### config.mk
export PLATFORM = ihp-sg13g2
export DESIGN_NAME = canv_layer_mix
export DESIGN_NICKNAME = d
export VERILOG_FILES = /design/src/rtl/canv_layer_mix_pkg.sv /design/src/rtl/canv_pix_unpack.sv /design/src/rtl/canv_layer_mix.sv
export SDC_FILE = /design/constraint.sdc
export NUM_CORES = 1
export LEC_CHECK = 0
export BUFFER_PORTS_ARGS = -buffer_cell sg13g2_buf_2
export CORE_MARGIN = 25
export CORE_UTILIZATION = 55
export CTS_CLUSTER_SIZE = 8
export DETAILED_ROUTE_END_ITERATION = 10
export PLACE_DENSITY = 0.79
export SYNTH_ARGS = -nofsm -noshare
export SYNTH_HDL_FRONTEND = slang
export SYNTH_HIERARCHICAL = 1
export SYNTH_SLANG_ARGS = --single-unit
### constraint.sdc
create_clock -name clk_pix -period 1.17 [get_ports clk_pix]
set_input_delay 0.2925 -clock clk_pix [delete_from_list [all_inputs] [get_ports clk_pix]]
set_output_delay 0.2925 -clock clk_pix [all_outputs]
set_load 0.01 [all_outputs]
### src/rtl/canv_layer_mix_pkg.sv
// Shared constants and types for the canvas layer mixer and its pixel unpacker.
//   - bpp codes (BPP_1..BPP_8), pixel-ID width for a 32-bit vram word,
//     maximum layer count, widest raw colour index, per-layer config struct.
//   - bpp_val_mask(): mask selecting the valid raw index bits for a bpp code.
package canv_layer_mix_pkg;

    localparam logic [1:0] BPP_1 = 2'd0;
    localparam logic [1:0] BPP_2 = 2'd1;
    localparam logic [1:0] BPP_4 = 2'd2;
    localparam logic [1:0] BPP_8 = 2'd3;

    localparam int unsigned WORD_BITS  = 32;
    localparam int unsigned PIX_IDW    = $clog2(WORD_BITS);
    localparam int unsigned MAX_LAYERS = 4;
    localparam int unsigned RAW_W      = 8;

    typedef struct packed {
        logic       en;
        logic [1:0] bpp;
        logic       trans_en;
    } layer_cfg_t;

    localparam layer_cfg_t CFG_RESET = '{en: 1'b0, bpp: BPP_4, trans_en: 1'b0};

    function automatic logic [RAW_W-1:0] bpp_val_mask(input logic [1:0] bpp);
        logic [RAW_W-1:0] m;
        case (bpp)
            BPP_1:   m = 8'h01;
            BPP_2:   m = 8'h03;
            BPP_4:   m = 8'h0F;
            default: m = 8'hFF;
        endcase
        return m;
    endfunction

endpackage

### src/rtl/canv_pix_unpack.sv
// Registered pixel unpacker: extracts one colour index from a vram word.
//   clk, rst  : clock, synchronous active-high reset
//   word      : vram word holding several packed pixels
//   pix_id    : pixel number within the word (aliased to the pixels per word)
//   bpp       : bpp code (0=1bpp .. 3=8bpp)
//   raw       : extracted index, zero-extended, one cycle after the inputs
module canv_pix_unpack
    import canv_layer_mix_pkg::*;
#(
    parameter int unsigned WORD = 32
) (
    input  logic               clk,
    input  logic               rst,
    input  logic [WORD-1:0]    word,
    input  logic [PIX_IDW-1:0] pix_id,
    input  logic [1:0]         bpp,
    output logic [RAW_W-1:0]   raw
);

    logic [PIX_IDW-1:0] id_mask;
    logic [PIX_IDW-1:0] id_eff;
    logic [PIX_IDW-1:0] shamt;
    logic [RAW_W-1:0]   raw_d;
    logic [RAW_W-1:0]   raw_q;

    always_comb begin
        // pixels per word = 32 >> bpp, so the ID mask is all-ones shifted the same way
        id_mask = {PIX_IDW{1'b1}} >> bpp;
        id_eff  = pix_id & id_mask;
        // id_eff < ppw, so id_eff << bpp always stays inside the word
        shamt   = id_eff << bpp;
        raw_d   = RAW_W'(word >> shamt) & bpp_val_mask(bpp);
    end

    always_ff @(posedge clk) begin
        if (rst) begin
            raw_q <= '0;
        end else begin
            raw_q <= raw_d;
        end
    end

    assign raw = raw_q;

endmodule

### src/rtl/canv_layer_mix.sv
// Multi-layer canvas pixel unpacker and priority mixer (clk_pix domain).
//   clk_pix, rst_pix : pixel clock, synchronous active-high reset
//   frame_start      : commits pending layer config to the active set
//   cfg_we/cfg_layer : write pending config of one layer (out-of-range ignored)
//   cfg_en/bpp/trans_en/trans/offs : per-layer config fields
//   pix_id, paint    : per-layer agu outputs, delayed VRAM_LAT to meet vram_dout
//   vram_dout        : per-layer vram words
//   mix_cidx/mix_paint/mix_layer : frontmost opaque layer's CLUT index
module canv_layer_mix
    import canv_layer_mix_pkg::*;
#(
    parameter int unsigned LAYERS     = 2,
    parameter int unsigned WORD       = 32,
    parameter int unsigned CIDX_ADDRW = 8,
    parameter int unsigned VRAM_LAT   = 2
) (
    input  logic                    clk_pix,
    input  logic                    rst_pix,
    input  logic                    frame_start,
    input  logic                    cfg_we,
    input  logic [1:0]              cfg_layer,
    input  logic                    cfg_en,
    input  logic [1:0]              cfg_bpp,
    input  logic                    cfg_trans_en,
    input  logic [CIDX_ADDRW-1:0]   cfg_trans,
    input  logic [CIDX_ADDRW-1:0]   cfg_offs,
    input  logic [LAYERS*5-1:0]     pix_id,
    input  logic [LAYERS-1:0]       paint,
    input  logic [LAYERS*WORD-1:0]  vram_dout,
    output logic [CIDX_ADDRW-1:0]   mix_cidx,
    output logic                    mix_paint,
    output logic [1:0]              mix_layer
);

    localparam int unsigned CMP_W = (CIDX_ADDRW > RAW_W) ? CIDX_ADDRW : RAW_W;

    // ---------------- config registers (pending / active) ----------------
    layer_cfg_t            pend_cfg_d   [LAYERS];
    layer_cfg_t            pend_cfg_q   [LAYERS];
    logic [CIDX_ADDRW-1:0] pend_trans_d [LAYERS];
    logic [CIDX_ADDRW-1:0] pend_trans_q [LAYERS];
    logic [CIDX_ADDRW-1:0] pend_offs_d  [LAYERS];
    logic [CIDX_ADDRW-1:0] pend_offs_q  [LAYERS];
    layer_cfg_t            act_cfg_d    [LAYERS];
    layer_cfg_t            act_cfg_q    [LAYERS];
    logic [CIDX_ADDRW-1:0] act_trans_d  [LAYERS];
    logic [CIDX_ADDRW-1:0] act_trans_q  [LAYERS];
    logic [CIDX_ADDRW-1:0] act_offs_d   [LAYERS];
    logic [CIDX_ADDRW-1:0] act_offs_q   [LAYERS];

    always_comb begin
        pend_cfg_d   = pend_cfg_q;
        pend_trans_d = pend_trans_q;
        pend_offs_d  = pend_offs_q;
        for (int unsigned l = 0; l < LAYERS; l++) begin
            if (cfg_we && (cfg_layer == 2'(l))) begin
                pend_cfg_d[l]   = '{en: cfg_en, bpp: cfg_bpp, trans_en: cfg_trans_en};
                pend_trans_d[l] = cfg_trans;
                pend_offs_d[l]  = cfg_offs;
            end
        end
        // Commit from the _d side so a write in the frame_start cycle goes straight through.
        act_cfg_d   = act_cfg_q;
        act_trans_d = act_trans_q;
        act_offs_d  = act_offs_q;
        if (frame_start) begin
            act_cfg_d   = pend_cfg_d;
            act_trans_d = pend_trans_d;
            act_offs_d  = pend_offs_d;
        end
    end

    always_ff @(posedge clk_pix) begin
        if (rst_pix) begin
            pend_cfg_q   <= '{default: CFG_RESET};
            pend_trans_q <= '{default: '0};
            pend_offs_q  <= '{default: '0};
            act_cfg_q    <= '{default: CFG_RESET};
            act_trans_q  <= '{default: '0};
            act_offs_q   <= '{default: '0};
        end else begin
            pend_cfg_q   <= pend_cfg_d;
            pend_trans_q <= pend_trans_d;
            pend_offs_q  <= pend_offs_d;
            act_cfg_q    <= act_cfg_d;
            act_trans_q  <= act_trans_d;
            act_offs_q   <= act_offs_d;
        end
    end

    // ---------------- pix_id / paint delay to meet vram_dout ----------------
    logic [LAYERS*5-1:0] pix_id_dly;
    logic [LAYERS-1:0]   paint_dly;

    generate
        if (VRAM_LAT == 0) begin : g_nodly
            assign pix_id_dly = pix_id;
            assign paint_dly  = paint;
        end else begin : g_dly
            logic [LAYERS*5-1:0] id_sr_d [VRAM_LAT];
            logic [LAYERS*5-1:0] id_sr_q [VRAM_LAT];
            logic [LAYERS-1:0]   pt_sr_d [VRAM_LAT];
            logic [LAYERS-1:0]   pt_sr_q [VRAM_LAT];

            always_comb begin
                id_sr_d[0] = pix_id;
                pt_sr_d[0] = paint;
                for (int unsigned i = 1; i < VRAM_LAT; i++) begin
                    id_sr_d[i] = id_sr_q[i-1];
                    pt_sr_d[i] = pt_sr_q[i-1];
                end
            end

            always_ff @(posedge clk_pix) begin
                if (rst_pix) begin
                    id_sr_q <= '{default: '0};
                    pt_sr_q <= '{default: '0};
                end else begin
                    id_sr_q <= id_sr_d;
                    pt_sr_q <= pt_sr_d;
                end
            end

            assign pix_id_dly = id_sr_q[VRAM_LAT-1];
            assign paint_dly  = pt_sr_q[VRAM_LAT-1];
        end
    endgenerate

    // ---------------- Stage A: unpack + per-layer attributes ----------------
    // raw is registered inside the unpacker; the attributes it is judged with are
    // registered here in the same cycle so each pixel keeps its own config.
    logic [RAW_W-1:0]      raw          [LAYERS];
    logic [LAYERS-1:0]     sa_live_d;
    logic [LAYERS-1:0]     sa_live_q;
    logic [LAYERS-1:0]     sa_trans_en_d;
    logic [LAYERS-1:0]     sa_trans_en_q;
    logic [CIDX_ADDRW-1:0] sa_trans_d   [LAYERS];
    logic [CIDX_ADDRW-1:0] sa_trans_q   [LAYERS];
    logic [CIDX_ADDRW-1:0] sa_offs_d    [LAYERS];
    logic [CIDX_ADDRW-1:0] sa_offs_q    [LAYERS];

    generate
        for (genvar g = 0; g < LAYERS; g++) begin : g_unpack
            canv_pix_unpack #(
                .WORD (WORD)
            ) u_unpack (
                .clk    (clk_pix),
                .rst    (rst_pix),
                .word   (vram_dout[g*WORD +: WORD]),
                .pix_id (pix_id_dly[g*5 +: 5]),
                .bpp    (act_cfg_q[g].bpp),
                .raw    (raw[g])
            );
        end
    endgenerate

    always_comb begin
        for (int unsigned l = 0; l < LAYERS; l++) begin
            sa_live_d[l]     = act_cfg_q[l].en & paint_dly[l];
            sa_trans_en_d[l] = act_cfg_q[l].trans_en;
            sa_trans_d[l]    = act_trans_q[l];
            sa_offs_d[l]     = act_offs_q[l];
        end
    end

    always_ff @(posedge clk_pix) begin
        if (rst_pix) begin
            sa_live_q     <= '0;
            sa_trans_en_q <= '0;
            sa_trans_q    <= '{default: '0};
            sa_offs_q     <= '{default: '0};
        end else begin
            sa_live_q     <= sa_live_d;
            sa_trans_en_q <= sa_trans_en_d;
            sa_trans_q    <= sa_trans_d;
            sa_offs_q     <= sa_offs_d;
        end
    end

    // ---------------- Stage B: transparency, offset, priority ----------------
    logic [LAYERS-1:0]     opaque;
    logic [CIDX_ADDRW-1:0] idx [LAYERS];
    logic [CIDX_ADDRW-1:0] mix_cidx_d;
    logic [CIDX_ADDRW-1:0] mix_cidx_q;
    logic                  mix_paint_d;
    logic                  mix_paint_q;
    logic [1:0]            mix_layer_d;
    logic [1:0]            mix_layer_q;

    always_comb begin
        mix_cidx_d  = '0;
        mix_paint_d = 1'b0;
        mix_layer_d = '0;
        for (int unsigned l = 0; l < LAYERS; l++) begin
            // transparency is tested on the raw index, before the palette offset
            opaque[l] = sa_live_q[l] &
                        ~(sa_trans_en_q[l] & (CMP_W'(raw[l]) == CMP_W'(sa_trans_q[l])));
            idx[l]    = CIDX_ADDRW'(raw[l]) + sa_offs_q[l];
            if (opaque[l] && !mix_paint_d) begin
                mix_cidx_d  = idx[l];
                mix_paint_d = 1'b1;
                mix_layer_d = 2'(l);
            end
        end
    end

    always_ff @(posedge clk_pix) begin
        if (rst_pix) begin
            mix_cidx_q  <= '0;
            mix_paint_q <= 1'b0;
            mix_layer_q <= '0;
        end else begin
            mix_cidx_q  <= mix_cidx_d;
            mix_paint_q <= mix_paint_d;
            mix_layer_q <= mix_layer_d;
        end
    end

    assign mix_cidx  = mix_cidx_q;
    assign mix_paint = mix_paint_q;
    assign mix_layer = mix_layer_q;

endmodule
==> qor.yml, run 1 <==
relSlewSlack_pct: 90.1
finClkSkew_ps: 26.2
fin_ws_ps: -262
startpoint_type: "register"
maxSlewViolCount: 0
leakage_nw: 859
ant_nets: 0
finalHoldViolations: 0
wl_um: 54600
r2r_slack_ps: -260
antenna_found_initial: 0
grtUsagemetal4_pct: 1.20
die_w_um: 249
end_kind: "register"
cp.required_ps: 1360
hold_start: "paint[1]"
cts_max_path_buffers: 3
top_usage_layer: "Metal2"
fin_crit_ps: 1430
area_growth_pct: 32.5
holdPathStages: 2
arrival_ps: 1620
status: "finished, violations left"
drv_fanout: 1
synth_cell_types: 43
syn_inst: 1397
die_area_um2: 62000
cts_buffers: 49
power.density_nw_per_um2: 558
rsz0062_at_grt: "yes"
ys_seq_area_share_pct: 37.3
drt-initial-drc-count: 1219
tightestPinTransition_ps: 249
cts_tree: "done"
synthesis.area_um2: 21800
gp_congestion: 0.583
synth.area.top_cells: "dfrbpq_1 37%, mux2_1 7.1%, nor2b_1 6.3%"
grt_max_degree: 17
dp_hpwl_um: 41400
grt_pass1_wl_um: 83500
num_vias: 12800
port_buffers: 111
drc_errors: 0
ir_drop_mv: 8.98
drive_above_1_share_pct: 20.0
htreeDepth: 5
postSynthAreaPerCell_um2: 15.6
clkLatencyLatePin_ps: 380
yosys.area.top_type: "dfrbpq_1"
period_share_pct: 122
cap_violations: 0
dieHeight_um: 249
grtUsagemetal3_pct: 16.3
root_buffer: "buf_8"
synth_seq_cells: 166
path_clk_slew_ps: 30
synth_top_area_share_pct: 37.3
crit_type: "reg -> reg"
p_total_mw: 16.1
synth_flop_cell: "dfrbpq_1"
groute.layer.metal2.usage_pct: 29.4
r2r_cells: 9
synth_warnings: 5
rows: 52
grt.overflow.total: 0
hold_path.class: "in -> reg"
start_util_pct: 55.9
finalNetCount: 2197
tap-cell-count: 0
hold_end: "g_dly.pt_sr_d[1]"
grt_pass1_vias: 12300
setup_viol: 26
fmax_ghz: 0.698
grt_use_total_pct: 11.3
worstReg2RegStart: "act_cfg_q[6]"
violations: "fanout limit, setup timing"
boundaryPins: 113
post_drt_wl_per_cell_um: 26.0
via_per_inst: 6.09
drt_pass1_iterations: 5
antenna_cells: 0
core_area_um2: 39000
r2r_end: "g_unpack[0].u_unpack/raw[0]"
hold_ws_ps: 66.0
crit_fanout: 7
clock_sinks: 166
==> how the worst max path moves through the flow <==
stage	depth (start not counted)	from	endpoint	slack (ps)
after CTS	9	pix_id_dly[1]	g_unpack[0].u_unpack/raw[0]	-200
after global placement	7	pix_id_dly[5]	g_unpack[1].u_unpack/raw[2]	-240
after global routing	8	act_cfg_q[6]	g_unpack[0].u_unpack/raw[0]	-370
after detailed placement	9	pix_id_dly[0]	g_unpack[0].u_unpack/raw[2]	-270
final	9	act_cfg_q[6]	g_unpack[0].u_unpack/raw[0]	-260
after floorplan	9	act_cfg_q[6]	g_unpack[0].u_unpack/raw[7]	-80
==> Yosys cell counts (all sizes together) (12+ instances only) <==
library cell,count
nand3b,18
nand3,30
a22oi,27
buf,130
a21oi,83
nand4,12
nand2b,74
nor4,19
xor2,20
nand2,70
a21o,22
nor2b,155
mux2,91
nor3,20
a221oi,70
or2,52
nor2,108
dfrbpq,166
o21ai,106
and2,26
inv,39
xnor2,25
==> sequential cells by signal, indices dropped and copies added, names as in the netlist, 10 cells and up <==
signal	flops
act_offs_q	16
sa_trans_q	16
g_unpack.u_unpack/raw	16
act_trans_q	16
g_dly.id_sr_d	10
pix_id_dly	10
pend_offs_q	16
sa_offs_q	16
pend_trans_q	16
==> what timing repair did <==
item,in CTS,in global routing
endpoints found under the setup margin,26,26
hold buffers,0,0
gates cloned,0,0
hold endpoints to repair,0,0
setup buffers,55,24
resized for setup,87,40
pin swaps,77,57
==> final cells by class <==
| cell class | instances | area, um^2 |
|---|---|---|
| sequential | 166 | 8150 |
| multi-input combinational | 1058 | 11700 |
| clock inverter | 6 | 32.7 |
| tie | 167 | 1210 |
| fill | 1693 | 10100 |
| inverter | 39 | 243 |
| timing repair buffer | 614 | 5950 |
| clock buffer | 51 | 1520 |
==> layout by cell type, fill, tap and decap left out, types with 6 or more instances in the layout <==
master	count
dfrbpq_2	11
mux2_1	82
tiehi	166
nand4_1	12
nand2_1	62
mux2_2	9
nor2b_2	6
and2_2	7
a21o_1	19
nor4_2	18
buf_2	203
nand2_2	8
a21oi_1	81
nor3_2	9
and4_1	6
inv_1	36
nor3_1	11
buf_8	90
and2_1	19
buf_1	338
nor2b_1	149
nor2_2	8
nand3_1	30
and3_1	8
o21ai_1	106
a22oi_1	27
nand3b_1	18
a221oi_1	70
xor2_1	20
xnor2_1	25
buf_4	16
dfrbpq_1	155
buf_16	18
nor2_1	100
nand2b_1	72
mux4_1	10
or2_1	52
==> worst max-delay path, stage by stage, from the launching register on <==
cell	delay, ps
dfrbpq_2	220
buf_8	90
nor2_2	100
buf_1	100
nand2_2	60
buf_8	100
mux4_1	220
mux2_1	110
nand2_1	60
a221oi_1	190
==> routing by layer <==
layer | wire length [um] | up-vias | share of wire [%]
Metal1 | - | 6231 | -
Metal2 | 27500 | 5697 | 50
Metal3 | 21300 | 836 | 39
Metal4 | 5510 | 36 | 10
Metal5 | 275 | - | 0.50
==> logic make-up after synthesis <==
| group | after synthesis | share of synthesized area, % |
|---|---|---|
| AND/OR/NAND/NOR | 604 | 25.4 |
| AO/OA/AOI/OAI | 308 | 15.2 |
| buffers and inverters | 169 | 9.52 |
| flip-flops | 166 | 37.3 |
| multiplexers | 101 | 9.38 |
| XOR/XNOR | 45 | 3.00 |
| other | 4 | 0.133 |
==> report_power, final <==
part	switching (mW)	internal [mW]
clock network	1.87	4.09
logic	1.12	1.07
registers	0.0733	7.89
==> per-stage QoR <==
| stage | util, % | setup TNS (ps) | area [um^2] | instances | setup slack (ps) |
|---|---|---|---|---|---|
| floorplan | - | -586 | 23000 | 1560 | -79.0 |
| global placement | 66.7 | -3750 | 26000 | 1970 | -243 |
| detailed placement | 66.7 | -4480 | 26000 | 1970 | -272 |
| CTS | 73.0 | -3150 | 28500 | 2080 | -204 |
| global route | 74.1 | -7210 | 28900 | 2101 | -366 |
| finish | 74.1 | -5250 | 28900 | 2101 | -262 |
No activity file was read; power rests on OpenSTA's default activity.
==> inputs of run 2 (changes only) <==
CORE_MARGIN = 20   (was 25)
RECOVER_POWER = 100   (was unset)
==> run 2 against run 1 <==
The run still ends with fanout limit, setup timing unresolved. Global-route usage up 0.96 points. Register-to-register slack hardly changed. Core utilization rose by 0.42 points. Design area is 1.1% lower. First-iteration DRC count shrank 16%. Critical path depth is 1 lower. Sequential cell count unchanged. Routed wire length is 0.36% lower. Largest power group unchanged. Via count is 0.79% lower. Clock skew is 14 ps lower.
==> qor.yml, run 2 (same netlist as run 1, synthesis figures left out) <==
rsz0062_at_grt: "yes"
slowest_stage: "dfrbpq_2"
grt_pass1_vias: 12400
fin_cells: 2105
drive_above_1_share_pct: 18.8
dp_slack_ps: -338
gp_congestion: 0.564
path_clk_slew_ps: 30
crit_fanout: 6
timing.setup.tns_ps: -4680
topRoutingLayerUsed: "Metal5"
tightestPinTransition_ps: 279
leakage_nw: 823
worst-path-buf-inv: 2
mostFrequentLayoutCells: "362 x buf_1, 198 x buf_2, 166 x tiehi, 155 x dfrbpq_1, 150 x nor2b_1"
tap-cell-count: 0
antenna_found_initial: 0
antenna_cells: 0
fin_ws_ps: -271
relSlewSlack_pct: 88.9
cts_hold_buf: 0
clock_sinks: 166
wl_um: 54400
fmax_ghz: 0.694
period_share_pct: 123
cts_tree: "done"
cp.required_ps: 1380
start_util_pct: 56.8
drv_fanout: 1
end_kind: "register"
post_drt_wl_per_cell_um: 25.8
cts_buffers: 49
via_per_inst: 6.03
maxSlewViolCount: 0
ir_drop_mv: 12.2
r2r_cells: 8
violations: "fanout limit, setup timing"
mostFrequentLayoutCell: "buf_1"
grt_max_degree: 17
path_common_cell: "buf_8"
status: "finished, violations left"
cp_top_family: "compound AO/OA/AOI/OAI gates"
drt_pass1_iterations: 5
grt_pass1_wl_um: 83800
finish.instance_area_um2: 28500
setup_viol: 26
metal3_wirelength_um: 21900
p_total_mw: 16.1
htreeDepth: 5
grt.overflow.total: 0
finalNetCount: 2203
finClkSkew_ps: 12.5
drc_errors: 0
clkLatencyLatePin_ps: 370
finalHoldViolations: 0
root_buffer: "buf_8"
holdPathStages: 2
area_growth_pct: 31.0
dp_cells: 1984
wl_metal2_um: 27200
num_vias: 12700
ant_nets: 0
wl_metal4_um: 5040
arrival_ps: 1650
boundaryPins: 113
port_buffers: 111
core_area_um2: 38300
dp_hpwl_um: 42200
dieHeight_um: 239
cts_max_path_buffers: 3
n_fill_cell: 1690
drt-initial-drc-count: 1025
die_w_um: 239
startpoint_type: "register"
hold_path.class: "in -> reg"
fin_crit_ps: 1440
rows: 51
path_cells: "buf_8 -> mux2_2 -> buf_8 -> a21o_1 -> a221oi_1 -> or3_1 -> o21ai_1 -> nor4_2"
cp.depth: 8
power.density_nw_per_um2: 563
cap_violations: 0
crit_type: "reg -> reg"
critical-path-max-stage-delay_ps: 220
placedInstanceArea_um2: 26000
die_area_um2: 57100
grt_use_total_pct: 12.3
==> run 2: cell types whose count changed in the layout (fill, tap and decap cells not counted), sizes merged <==
cell / before / now
buf: 665 / 669
==> run 2: cell type report <==
cell class              count  area (um^2)  share of cell area, %
clock buffers              49         1500                   5.27
flip-flops and latches    166         8150                   28.6
clock inverters             6         32.7                  0.114
multi-input cells        1058        11700                   41.0
tie cells                 167         1210                   4.25
inverters                  39          232                  0.814
repair buffers            620         5690                   20.0
==> run 2: per-layer routing <==
| layer | vias to the layer above | GRT usage, % |
|---|---|---|
| Metal1 | 6236 | - |
| Metal2 | 5654 | 31.9 |
| Metal3 | 778 | 18.2 |
| Metal4 | 31 | 0.582 |
| Metal5 | - | 0.0240 |
==> run 2: through the flow <==
stage | util (%) | hold WS, ps
after floorplan | - | 243
after global placement | 67.9 | 250
after detailed placement | 67.9 | 253
after CTS | 73.6 | 51.6
after global routing | 74.5 | 43.1
final | 74.5 | 75.3
==> run 2: worst register-to-register path, delay by kind of cell, from the launching register on <==
kind / cells / stage delay (ps)
compound gates: 3 / 390
flops: 1 / 220
mux: 1 / 200
buf+inv: 2 / 190
simple gates: 2 / 300
==> run 2: final timing paths <==
kind                            slack [ps]              from                          end
worst max-delay path                  -270      act_cfg_q[1]  g_unpack[1].u_unpack/raw[1]
worst min-delay path                    80         pix_id[1]             g_dly.id_sr_d[1]
worst max register to register        -270      act_cfg_q[1]  g_unpack[1].u_unpack/raw[1]
worst min register to register         260  g_dly.pt_sr_d[1]                 paint_dly[1]
==> run 2: timing repair <==
action | in CTS | in global routing
pin swaps | 54 | 63
setup endpoints to repair | 25 | 26
setup buffers | 45 | 31
gates resized for setup | 67 | 47
==> run 2: power breakdown <==
part           switching (mW)  internal (mW)
Clock                    1.88           4.07
Sequential             0.0730           7.89
Combinational            1.12           1.03
==> inputs of run 3 (changes only) <==
==> constraint.sdc (replaced) <==
create_clock -name clk_pix -period 1.17 [get_ports clk_pix]
set_input_delay 0.117 -clock clk_pix [delete_from_list [all_inputs] [get_ports clk_pix]]
set_output_delay 0.117 -clock clk_pix [all_outputs]
set_load 0.01 [all_outputs]
==> run 3 against run 2 <==
Power barely moved. Clock power decreased by 0.8%. The flow still finishes with violations (fanout limit, setup timing). Largest power group unchanged. Cell count down 2.8%. Sequential cell count unchanged. Setup slack lost 98 ps.
==> qor.yml, run 3 (same netlist as run 1, synthesis figures left out) <==
drt_pass1_iterations: 5
end_kind: "register"
arrival_ps: 1760
tap-cell-count: 0
startpoint_type: "register"
core_area_um2: 38300
drive_above_1_share_pct: 19.3
cp.required_ps: 1390
boundaryPins: 113
antenna_cells: 0
critical-path-max-stage-delay_ps: 230
period_share_pct: 132
fin_crit_ps: 1540
rows: 51
grt.overflow.total: 0
num_vias: 12500
relSlewSlack_pct: 88.5
grt_pass1_vias: 12000
violations: "fanout limit, setup timing"
grt_max_degree: 17
hold_path.class: "in -> reg"
start_util_pct: 56.8
worst-path-buf-inv: 3
drc_errors: 0
grt_pass1_wl_um: 82200
finish.instance_area_um2: 28500
path_cells: "or2_2 -> buf_8 -> o21ai_1 -> buf_2 -> buf_1 -> a221oi_1 -> o21ai_1 -> o21ai_1 -> nor4_2"
grt_use_total_pct: 12.1
gp_congestion: 0.579
finalNetCount: 2145
clock_sinks: 166
maxSlewViolCount: 0
post_drt_wl_per_cell_um: 26.8
htreeDepth: 5
tightestPinTransition_ps: 288
root_buffer: "buf_8"
area_growth_pct: 30.9
dp_hpwl_um: 41600
cts_buffers: 49
drt-initial-drc-count: 978
path_clk_slew_ps: 30
fmax_ghz: 0.650
wl_um: 54800
clkLatencyLatePin_ps: 370
rsz0062_at_grt: "yes"
leakage_nw: 834
path_common_cell: "o21ai_1"
cts_tree: "done"
mostFrequentLayoutCells: "293 x buf_1, 183 x buf_2, 166 x tiehi, 151 x nor2b_1, 150 x dfrbpq_1"
placedInstanceArea_um2: 25600
setup_viol: 50
slowest_stage: "dfrbpq_2"
ant_nets: 0
p_total_mw: 16.1
cap_violations: 0
antenna_found_initial: 0
via_per_inst: 6.10
cp_top_family: "compound AO/OA/AOI/OAI gates"
drv_fanout: 1
crit_fanout: 8
dieHeight_um: 239
cts_max_path_buffers: 3
finClkSkew_ps: 4.17
ir_drop_mv: 13.9
die_w_um: 239
status: "finished, violations left"
crit_type: "reg -> reg"
die_area_um2: 57100
port_buffers: 111
mostFrequentLayoutCell: "buf_1"
finalHoldViolations: 0
power.density_nw_per_um2: 563
fin_ws_ps: -369
run 3: cell count changes in the layout (fill, tap and decap cells not counted), moves of 3 or more:
cell / before / now
a21oi_1: 81 / 78
a21oi_2: 2 / 5
buf_1: 362 / 293
buf_2: 198 / 183
buf_4: 16 / 13
buf_8: 77 / 91
dfrbpq_1: 155 / 150
dfrbpq_2: 11 / 16
dlygate4sd3_1: 0 / 13
nand2_1: 57 / 63
nand2_2: 13 / 7
run 3: through the flow:
| step | setup TNS (ps) | utilization [%] | cells | setup slack, ps | hold slack (ps) |
|---|---|---|---|---|---|
| after floorplan | -586 | - | 1560 | -79.0 | 175 |
| after global placement | -4000 | 66.9 | 1915 | -280 | 249 |
| after detailed placement | -4820 | 66.9 | 1915 | -343 | 249 |
| after CTS | -3360 | 72.9 | 2011 | -209 | 7.40 |
| after global routing | -11040 | 74.4 | 2047 | -406 | 14.4 |
| final | -5420 | 74.4 | 2047 | -369 | 24.2 |
run 3: repair_timing:
| item | in CTS | in global routing |
|---|---|---|
| hold buffers | 13 | 0 |
| setup buffers | 28 | 37 |
| pin swaps | 66 | 67 |
| resized for setup | 64 | 41 |
| setup endpoints to repair | 25 | 26 |
| endpoints found under the hold margin | 13 | 0 |
run 3: area by class of cell:
| type | instances | area [um^2] |
|---|---|---|
| multi-input combinational | 1058 | 11700 |
| sequential | 166 | 8160 |
| fill | 1675 | 9810 |
| tie | 167 | 1210 |
| clock inverter | 6 | 32.7 |
| inverter | 39 | 240 |
| timing repair buffer | 562 | 5650 |
| clock buffer | 49 | 1500 |
run 3: final timing paths:
path	start	end	slack, ps	cells after the start
worst min register to register	g_dly.id_sr_d[5]	pix_id_dly[5]	250	1
worst max-delay path	act_cfg_q[6]	g_unpack[0].u_unpack/raw[1]	-370	9
worst min-delay path	frame_start	act_trans_q[13]	20	3
worst max register to register	act_cfg_q[6]	g_unpack[0].u_unpack/raw[1]	-370	9
run 3: worst register-to-register path: cells and delay by family (launching register included):
kind / cells / stage delay, ps
compound gates: 4 / 560
simple gates: 2 / 300
buf+inv: 3 / 300
flops: 1 / 230
run 3: report_power, final:
group,switching (mW),internal (mW)
Sequential,0.0743,7.89
Combinational,1.12,1.07
Clock,1.84,4.07
run 3: layer usage:
| layer | part of all wire, % | track usage [%] | wire, um |
|---|---|---|---|
| Metal4 | 10 | 1.28 | 5530 |
| Metal2 | 50 | 30.9 | 27400 |
| Metal3 | 40 | 17.7 | 21700 |
| Metal5 | 0.36 | 0.0419 | 195 |
